[src/rtl/cpu_bus_handshake.sv]
// cpu_bus_handshake: 68030 bus-mastership arbiter for the DMA CPU state machine.
// Synchronises the asynchronous bus handshakes into SCLK and produces the
// registered BR_/BGACK_O_/BGRANT_ handshake plus the CYCLEDONE termination flag.
// SYNC_STAGES is the synchroniser depth (2..3); REQ_TIMEOUT (1..255) is the
// number of REQ clocks without a sampled grant before a one-clock back-off.
module cpu_bus_handshake #(
    parameter int SYNC_STAGES = 2,
    parameter int REQ_TIMEOUT = 255
) (
    input  logic       SCLK,
    input  logic       RST,
    input  logic       BREQ,
    input  logic       BG_I_,
    input  logic       AS_I_,
    input  logic       BGACK_I_,
    input  logic       DSACK0_I_,
    input  logic       DSACK1_I_,
    input  logic       DREQ_I_,
    output logic       BR_,
    output logic       BGACK_O_,
    output logic       BGRANT_,
    output logic       CYCLEDONE,
    output logic       DSACK0_,
    output logic       DSACK1_,
    output logic       DREQ_,
    output logic [2:0] ARB_STATE
);

    typedef enum logic [2:0] {
        IDLE    = 3'd0,
        REQ     = 3'd1,
        WAITBUS = 3'd2,
        OWN     = 3'd3,
        BACKOFF = 3'd4,
        RELEASE = 3'd5
    } arb_state_t;

    // Last counter value spent in REQ before backing off.
    localparam logic [7:0] TIMEOUT_LAST = 8'(REQ_TIMEOUT - 1);

    // Bit order of the synchroniser bank.
    localparam int S_BG     = 0;
    localparam int S_AS     = 1;
    localparam int S_BGACK  = 2;
    localparam int S_DSACK0 = 3;
    localparam int S_DSACK1 = 4;
    localparam int S_DREQ   = 5;

    logic [5:0]                  async_in;
    logic [5:0][SYNC_STAGES-1:0] sync_q;
    logic                        bgs_n;
    logic                        ass_n;
    logic                        bgacks_n;
    logic                        dsack0s_n;
    logic                        dsack1s_n;

    arb_state_t state;
    arb_state_t state_nxt;
    logic [7:0] req_cnt;

    assign async_in = {DREQ_I_, DSACK1_I_, DSACK0_I_, BGACK_I_, AS_I_, BG_I_};

    // ---- stage: input synchronisers (async -> SCLK) ----
    // Shift each asynchronous input through SYNC_STAGES flops; idle-high preset.
    always_ff @(posedge SCLK or posedge RST) begin
        if (RST) begin
            sync_q <= '1;
        end else begin
            for (int i = 0; i < 6; i++) begin
                if (SYNC_STAGES > 1)
                    sync_q[i] <= {sync_q[i][SYNC_STAGES-2:0], async_in[i]};
                else
                    sync_q[i] <= {SYNC_STAGES{async_in[i]}};
            end
        end
    end

    assign bgs_n     = sync_q[S_BG][SYNC_STAGES-1];
    assign ass_n     = sync_q[S_AS][SYNC_STAGES-1];
    assign bgacks_n  = sync_q[S_BGACK][SYNC_STAGES-1];
    assign dsack0s_n = sync_q[S_DSACK0][SYNC_STAGES-1];
    assign dsack1s_n = sync_q[S_DSACK1][SYNC_STAGES-1];

    assign DSACK0_ = dsack0s_n;
    assign DSACK1_ = dsack1s_n;
    assign DREQ_   = sync_q[S_DREQ][SYNC_STAGES-1];

    // ---- stage: arbitration FSM ----
    // Next-state decode; a dropped BREQ always wins over a grant seen in the same clock.
    always_comb begin
        state_nxt = state;
        case (state)
            IDLE: begin
                if (BREQ) state_nxt = REQ;
            end
            REQ: begin
                if (!BREQ)                       state_nxt = IDLE;
                else if (!bgs_n)                 state_nxt = WAITBUS;
                else if (req_cnt == TIMEOUT_LAST) state_nxt = BACKOFF;
            end
            BACKOFF: begin
                state_nxt = BREQ ? REQ : IDLE;
            end
            WAITBUS: begin
                if (!BREQ)                  state_nxt = IDLE;
                else if (ass_n && bgacks_n) state_nxt = OWN;
            end
            OWN: begin
                // A bus cycle in flight is always allowed to finish first.
                if (!BREQ && CYCLEDONE) state_nxt = RELEASE;
            end
            RELEASE: begin
                state_nxt = IDLE;
            end
            default: begin
                state_nxt = IDLE;
            end
        endcase
    end

    // State register.
    always_ff @(posedge SCLK or posedge RST) begin
        if (RST) state <= IDLE;
        else     state <= state_nxt;
    end

    // REQ dwell counter: counts only while staying in REQ, cleared otherwise.
    always_ff @(posedge SCLK or posedge RST) begin
        if (RST)                                   req_cnt <= '0;
        else if (state == REQ && state_nxt == REQ) req_cnt <= req_cnt + 8'd1;
        else                                       req_cnt <= '0;
    end

    // ---- stage: registered bus outputs ----
    // Outputs decoded from the next state so they change together with the state flops.
    always_ff @(posedge SCLK or posedge RST) begin
        if (RST) begin
            BR_      <= 1'b1;
            BGACK_O_ <= 1'b1;
            BGRANT_  <= 1'b1;
        end else begin
            BR_      <= !(state_nxt == REQ || state_nxt == WAITBUS);
            BGACK_O_ <= !(state_nxt == OWN);
            BGRANT_  <= !(state_nxt == OWN);
        end
    end

    // Cycle termination: AS_ and both DSACK_ strobes all released in the same clock.
    always_ff @(posedge SCLK or posedge RST) begin
        if (RST) CYCLEDONE <= 1'b0;
        else     CYCLEDONE <= ass_n && dsack0s_n && dsack1s_n;
    end

    assign ARB_STATE = state;

endmodule

[config.mk]
export PLATFORM = ihp-sg13g2
export DESIGN_NAME = cpu_bus_handshake
export DESIGN_NICKNAME = d
export VERILOG_FILES = /design/src/rtl/cpu_bus_handshake.sv
export SDC_FILE = /design/constraint.sdc
export NUM_CORES = 1
export LEC_CHECK = 0
export ABC_AREA = 1
export BUFFER_PORTS_ARGS = -buffer_cell sg13g2_buf_2
export CAP_MARGIN = 0
export CORE_MARGIN = 35
export CORE_UTILIZATION = 38
export CTS_CLUSTER_DIAMETER = 80
export CTS_CLUSTER_SIZE = 7
export DETAILED_ROUTE_END_ITERATION = 16
export GPL_ROUTABILITY_DRIVEN = 1
export PLACE_DENSITY = 0.62
export SETUP_SLACK_MARGIN = 0.05
export SLEW_MARGIN = 15
export SYNTH_ARGS = -nofsm -noshare
export SYNTH_HDL_FRONTEND = slang
export SYNTH_SLANG_ARGS = --single-unit
[constraint.sdc]
create_clock -name SCLK -period 0.8 [get_ports SCLK]
set_input_delay 0.04 -clock SCLK [delete_from_list [all_inputs] [get_ports SCLK]]
set_output_delay 0.04 -clock SCLK [all_outputs]
set_load 0.005 [all_outputs]
==> results of run 1 <==
metrics by stage:
step	hold slack, ps	TNS [ps]
2_1_floorplan	90.8	-16.3
3_3_place_gp	150	-28.3
3_5_place_dp	150	-154
4_1_cts	122	-85.7
5_1_grt	83.2	-618
6_report	91.2	-16.9
final timing paths:
path	end	cells after the start	slack, ps	startpoint
worst max register to register	BR_$_DFF_PP1_	9	-20	req_cnt[0]$_DFF_PP0_
worst min register to register	ass_n$_DFF_PP1_	0	190	sync_q[2]$_DFF_PP1_
worst max-delay path	BR_$_DFF_PP1_	9	-20	req_cnt[0]$_DFF_PP0_
min in group asynchronous	req_cnt[4]$_DFF_PP0_	2	200	RST
max in group asynchronous	DSACK0_$_DFF_PP1_	3	400	RST
worst min-delay path	ARB_STATE[1]$_DFF_PP0_	3	90	BREQ
sequential cells by signal (all words and copies together), names as in the netlist:
signal and count:
DSACK1_ 1, bgs_n 1, CYCLEDONE 1, sync_q 6, BR_ 1, BGRANT_ 1
DSACK0_ 1, ass_n 1, DREQ_ 1, req_cnt 8, bgacks_n 1, ARB_STATE 3
synth_stat cells:
cell type  instances  area [µm²]
nor3_1             8        72.6
dfrbpq_1          26        1270
nand4_1            1        10.9
nor2_1            11        79.8
inv_2              3        21.8
inv_4              2        21.8
inv_1             16        87.1
xnor2_1            1        14.5
a21oi_1            2        18.1
a21oi_2            1        14.5
buf_1              1        7.26
and2_1             1        9.07
nand2_1           10        72.6
nor2b_1            4        36.3
nor2_2             4        43.5
nand2_2            4        43.5
nand3_1            3        27.2
nand2b_1           1        9.07
nor2b_2            1        12.7
power by group through the flow:
stage	Combinational [mW]	Clock (mW)	Sequential, mW
after detailed placement	0.376	0	1.99
final	0.398	0.497	1.98
after CTS	0.404	0.525	1.98
after floorplan	0.207	0	1.98
after global routing	0.454	0.563	1.99
after global placement	0.370	0	1.99
cell families (layout without fill, tap and decap cells):
kind of cell / Yosys count / after routing / synth area share, %
flip-flops: 26 / 26 / 67.9
AND/OR/NAND/NOR: 48 / 48 / 22.2
AO/OA/AOI/OAI: 3 / 3 / 1.74
XOR/XNOR: 1 / 1 / 0.774
buffers and inverters: 22 / 70 / 7.35
worst reg2reg max path: cells and delay by family (launching register included):
family,cells,stage delay [ps]
AND/OR/NAND/NOR,5,220
flip-flops,1,200
AO/OA/AOI/OAI,2,150
buffers and inverters,2,100
metal layers:
| layer | share of wire, % | vias up | global-route usage (%) | wire length (µm) |
|---|---|---|---|---|
| Metal1 | - | 417 | - | - |
| Metal2 | 54 | 278 | 5.44 | 1640 |
| Metal3 | 44 | 9 | 3.49 | 1350 |
| Metal4 | 2.4 | 0 | 0 | 72 |
| Metal5 | 0 | - | 0 | 0 |
cell type report:
class	instances	area share, %
clock buffer	5	2.99
clock inverter	2	0.449
multi-input combinational	52	21.2
sequential	26	53.0
inverter	21	5.39
timing repair buffer	42	16.9
timing repair:
action	in CTS	in global routing
setup buffers	4	0
gates resized for setup	12	3
pin swaps	3	1
setup endpoints to repair	11	13
hold buffers	6	0
endpoints found under the hold margin	6	0
==> qor.csv, run 1 <==
metric;value;unit
Port Buffers;18;
WP buf/inv;2;
Reg area;1290;µm²
Max Freq;1230;MHz
sequential share of power;68.9;%
io pins;19;
Int Pwr;2.35;mW
Final Instance Count excl. Fillers;148;
Worst setup SP type;flop;
DIE HEIGHT;140;µm
Worst-Margin Slew;194;ps
Syn Inst Count;100;
clock tree sinks;26;
largest net degree at the start of global routing;9;
Yosys cell types;19;
Max clock buf depth;2;
core area;4500;µm²
Power Dens Cells;1180;nW/µm²
cell breakdown of the critical path;inv_2, nand2_2, nor2_2, nand2_2, buf_1, nand2_2, a21oi_2, nand2_1, a21oi_2;
Tmin final;815;ps
Crit path arrival time;890;ps
share of layout cells above drive strength 1;39.9;%
initial core utilization;41.7;%
Largest stage delay, worst path;200;ps
Die X;140;µm
Fin. Hold Viols;0;
CTS tree;built;
via count;704;
Area Overhead vs Synth;29.3;%
outcome;finished with violations;
Sw Ratio;18.2;%
most frequent CP cell;nand2_2;
number of setup violations in the final report;2;
most frequent cells in the layout;20 x buf_2, 19 x dfrbpq_1, 18 x inv_1, 14 x buf_1, 11 x nor2_1;
final worst slack;-15.2;ps
LEAKAGE;142;nW
Final Skew;3.72;ps
Max-Cap Viols;0;
Clock power frac;17.3;%
clock latency on the worst-skew pair;190;ps
hpwl dp;2330;µm
Clock Root Buffer;buf_4;
pre-CTS WS;-50.5;ps
min-delay worst type;input port to flop;
worst-path fanout max;3;
most common cell after layout, fill and taps aside;buf_2;
nets;157;
Mapped Nets;109;
Std-Cell Rows;17;
cts bufs inserted;5;
drt total wl;3060;µm
vias in the first global route;702;
Iter 0 DRT Violations;38;
post-synthesis sequential area ratio;67.9;%
Worst-path clk slew;50;ps
Crit path max-delay family;simple AND/OR/NAND/NOR gates;
fin crit share;102;%
CP Capture Type;flop;
Comb power frac;13.9;%
Post-Syn Area;1880;µm²
IR drop worst, VDD;0.0102;V
wire length of the first global-routing pass;4590;µm
syn_area_per_cell;18.8;µm²
slowest CP cell;dfrbpq_2;
dpl cell area;2160;µm²
ANT nets after route;0;
GR Overflow Total;0;
Max H-tree Level;2;
Psw;0.523;mW
RSZ-0062 raised after global routing;true;
GRT Total Usage;2.19;%
initial antenna violation count;0;
DR vias/cell;4.76;
WS Path Type;flop to flop;
DR WL/cell;20.7;µm
die area;19700;µm²
filler instances;255;
Util after Layout;53.9;%
post-route cell area;2430;µm²
Final Max Tran Viols;0;
Detailed Routing Iterations Pass 1;4;
Inst Count DP;131;
GP Congestion;0.488;
Ys Warns;1;
Worst slew margin;92.3;%
power after layout;2.87;mW
Multi-input gate area;515;µm²
failing checks;negative setup slack;
Worst Path Required;870;ps
DRC Markers;0;
Tapcells;0;
Seq cells post-synth;26;
max-fanout violation count;0;
number of diodes;0;
No activity file was read; power rests on OpenSTA's default activity.
==> run 2: changes to the inputs <==
--- a/config.mk
+++ b/config.mk
@@ -8,13 +8,17 @@
 export ABC_AREA = 1
 export BUFFER_PORTS_ARGS = -buffer_cell sg13g2_buf_2
 export CAP_MARGIN = 0
+export CELL_PAD_IN_SITES_DETAIL_PLACEMENT = 0
+export CELL_PAD_IN_SITES_GLOBAL_PLACEMENT = 2
+export CORE_ASPECT_RATIO = 0.7
 export CORE_MARGIN = 35
-export CORE_UTILIZATION = 38
+export CORE_UTILIZATION = 33
 export CTS_CLUSTER_DIAMETER = 80
 export CTS_CLUSTER_SIZE = 7
 export DETAILED_ROUTE_END_ITERATION = 16
 export GPL_ROUTABILITY_DRIVEN = 1
-export PLACE_DENSITY = 0.62
+export HOLD_SLACK_MARGIN = 0.03
+export PLACE_DENSITY = 0.75
 export SETUP_SLACK_MARGIN = 0.05
 export SLEW_MARGIN = 15
 export SYNTH_ARGS = -nofsm -noshare
==> run 2 against run 1 <==
  * The flow still finishes with violations (negative setup slack)
  * Die area grew 8.3%
  * Critical path depth shrank 1
  * Design area grew 4.6%
  * Fmax shrank 5.0%
  * Clock skew shrank 0.94 ps
==> qor.csv, run 2 (same netlist as run 1, synthesis figures left out) <==
metric;value;unit;change
core area;5090;µm²;was 4500 µm²
via count;752;;was 704
Max H-tree Level;2;;unchanged
Crit path arrival time;930;ps;was 890 ps
R2R Path Start;req_cnt[4]$_DFF_PP0_;;was req_cnt[0]$_DFF_PP0_
ANT nets after route;0;;unchanged
WHS;99.7;ps;was 91.2 ps
Psw;0.561;mW;was 0.523 mW
Worst Path Required;870;ps;about the same
Area Overhead vs Synth;35.3;%;was 29.3%
max-fanout violation count;0;;unchanged
cts bufs inserted;5;;unchanged
GP Congestion;0.496;;was 0.488
Worst-path clk slew;50;ps;about the same
Max-Cap Viols;0;;unchanged
Biggest register;req_cnt;;unchanged
Worst setup SP type;flop;;unchanged
DR WL/cell;21.2;µm;was 20.7 µm
RSZ-0062 raised after global routing;true;;unchanged
Clock Root Buffer;buf_4;;unchanged
initial antenna violation count;0;;unchanged
Port Buffers;18;;unchanged
Worst slew margin;93.8;%;was 92.3%
Max Freq;1160;MHz;was 1230 MHz
Iter 0 DRT Violations;13;;was 38
Die X;160;µm;was 140 µm
Std-Cell Rows;15;;was 17
Tmin final;858;ps;was 815 ps
drt total wl;3300;µm;was 3060 µm
die area;21300;µm²;was 19700 µm²
clock tree sinks;26;;unchanged
nets;165;;was 157
reg2reg setup slack;-60;ps;was -20 ps
Worst-Margin Slew;156;ps;was 194 ps
post-route cell area;2540;µm²;was 2430 µm²
Largest register FFs;8;;unchanged
Power Dens Cells;1160;nW/µm²;was 1180 nW/µm²
DRC Markers;0;;unchanged
Hold Path Depth;3;;unchanged
hpwl dp;2500;µm;was 2330 µm
IR drop worst, VDD;0.0152;V;was 0.0102 V
share of layout cells above drive strength 1;41.7;%;was 39.9%
Comb power frac;15.8;%;was 13.9%
Tapcells;0;;unchanged
DR vias/cell;4.82;;was 4.76
worst-path fanout max;3;;unchanged
Sw Ratio;19.0;%;was 18.2%
number of diodes;0;;unchanged
DIE HEIGHT;133;µm;was 140 µm
Int Pwr;2.39;mW;was 2.35 mW
dpl cell area;2170;µm²;was 2160 µm²
outcome;finished with violations;;unchanged
Detailed Routing Iterations Pass 1;2;;was 4
worst r2r path cells;8;;was 9
io pins;19;;unchanged
vias in the first global route;810;;was 702
Final Instance Count excl. Fillers;156;;was 148
sequential share of power;67.2;%;was 68.9%
failing checks;negative setup slack;;unchanged
wire length of the first global-routing pass;4920;µm;was 4590 µm
Clock power frac;17.1;%;was 17.3%
Final Max Tran Viols;0;;unchanged
reg-to-reg endpoint;BR_$_DFF_PP1_;;unchanged
Fin. Hold Viols;0;;unchanged
number of setup violations in the final report;11;;was 2
setup TNS;-369;ps;was -16.9 ps
final worst slack;-58.4;ps;was -15.2 ps
CTS tree;built;;unchanged
CP Capture Type;flop;;unchanged
initial core utilization;36.9;%;was 41.7%
hold endpoint;ARB_STATE[1]$_DFF_PP0_;;unchanged
min-delay worst type;input port to flop;;unchanged
GR Overflow Total;0;;unchanged
largest net degree at the start of global routing;9;;unchanged
worst hold start;BREQ;;unchanged
Max clock buf depth;2;;unchanged
Inst Count DP;135;;was 131
clock latency on the worst-skew pair;190;ps;about the same
Final Skew;2.78;ps;was 3.72 ps
LEAKAGE;172;nW;was 142 nW
GRT Total Usage;2.06;%;was 2.19%
most frequent cells in the layout;21 x buf_2, 21 x buf_1, 18 x inv_1, 17 x dfrbpq_1, 11 x nor2_1;;was 20 x buf_2, 19 x dfrbpq_1, 18 x inv_1, 14 x buf_1, 11 x nor2_1
WS Path Type;flop to flop;;unchanged
fin crit share;107;%;was 102%
==> run 2: cell count changes in the layout (fill, tap and decap cells not counted), moves of 2 or more <==
cell,previous run,this run
dfrbpq_1,19,17
dfrbpq_2,7,9
buf_1,14,21
nor3_2,3,5
nor3_1,5,3
==> run 2: worst max-delay path, stage by stage (launching register included) <==
cell and delay (ps):
dfrbpq_2 200, nand2_2 60, nor2_2 70, nand2_2 70, nand2_2 50, nand3_1 150, inv_2 60, nor2_2 40
a21oi_2 50
==> run 2: power by group through the flow <==
stage	combinational (mW)	sequential [mW]	clock [mW]
3_5_place_dp	0.385	2.00	0
2_1_floorplan	0.207	1.98	0
4_1_cts	0.422	1.98	0.528
6_report	0.465	1.98	0.503
3_3_place_gp	0.375	1.99	0
5_1_grt	0.514	1.99	0.566
==> run 2: cell type report <==
type / instances / area (µm²)
clock buffers: 5 / 72.6
clock inverters: 2 / 10.9
fillers: 304 / 2550
inverters: 21 / 131
multi-input cells: 52 / 533
flip-flops and latches: 26 / 1290
repair buffers: 50 / 501
==> run 2: repair_timing <==
| item | CTS | global route |
|---|---|---|
| hold endpoints to repair | 6 | 0 |
| pin swaps | 3 | 4 |
| gates cloned | 0 | 0 |
| endpoints found under the setup margin | 10 | 13 |
| hold buffers | 6 | 0 |
| gates resized for setup | 11 | 12 |
| setup buffers | 4 | 5 |
==> run 2: through the flow <==
stage          power [mW]  util (%)  worst slack [ps]
2_1_floorplan        2.19         -             -16.3
3_3_place_gp         2.37      42.7             -39.2
6_report             2.95      49.9             -58.4
4_1_cts              2.93      47.7             -34.6
5_1_grt              3.07      49.9              -119
3_5_place_dp         2.38      42.7             -60.9
==> run 2: how the worst max path moves through the flow <==
stage,depth (start not counted),end,start
2_1_floorplan,7,BR_$_DFF_PP1_,ARB_STATE[2]$_DFF_PP0_
3_3_place_gp,5,req_cnt[2]$_DFF_PP0_,ARB_STATE[0]$_DFF_PP0_
3_5_place_dp,5,req_cnt[5]$_DFF_PP0_,req_cnt[2]$_DFF_PP0_
4_1_cts,9,BR_$_DFF_PP1_,req_cnt[0]$_DFF_PP0_
5_1_grt,8,BR_$_DFF_PP1_,req_cnt[3]$_DFF_PP0_
6_report,8,BR_$_DFF_PP1_,req_cnt[4]$_DFF_PP0_
==> run 2: routing by layer <==
metal / global-route usage, % / routed length (µm) / up-vias
Metal1: - / - / 437
Metal2: 4.86 / 1820 / 311
Metal3: 3.52 / 1460 / 4
Metal4: 0 / 23 / 0
Metal5: 0 / 0 / -
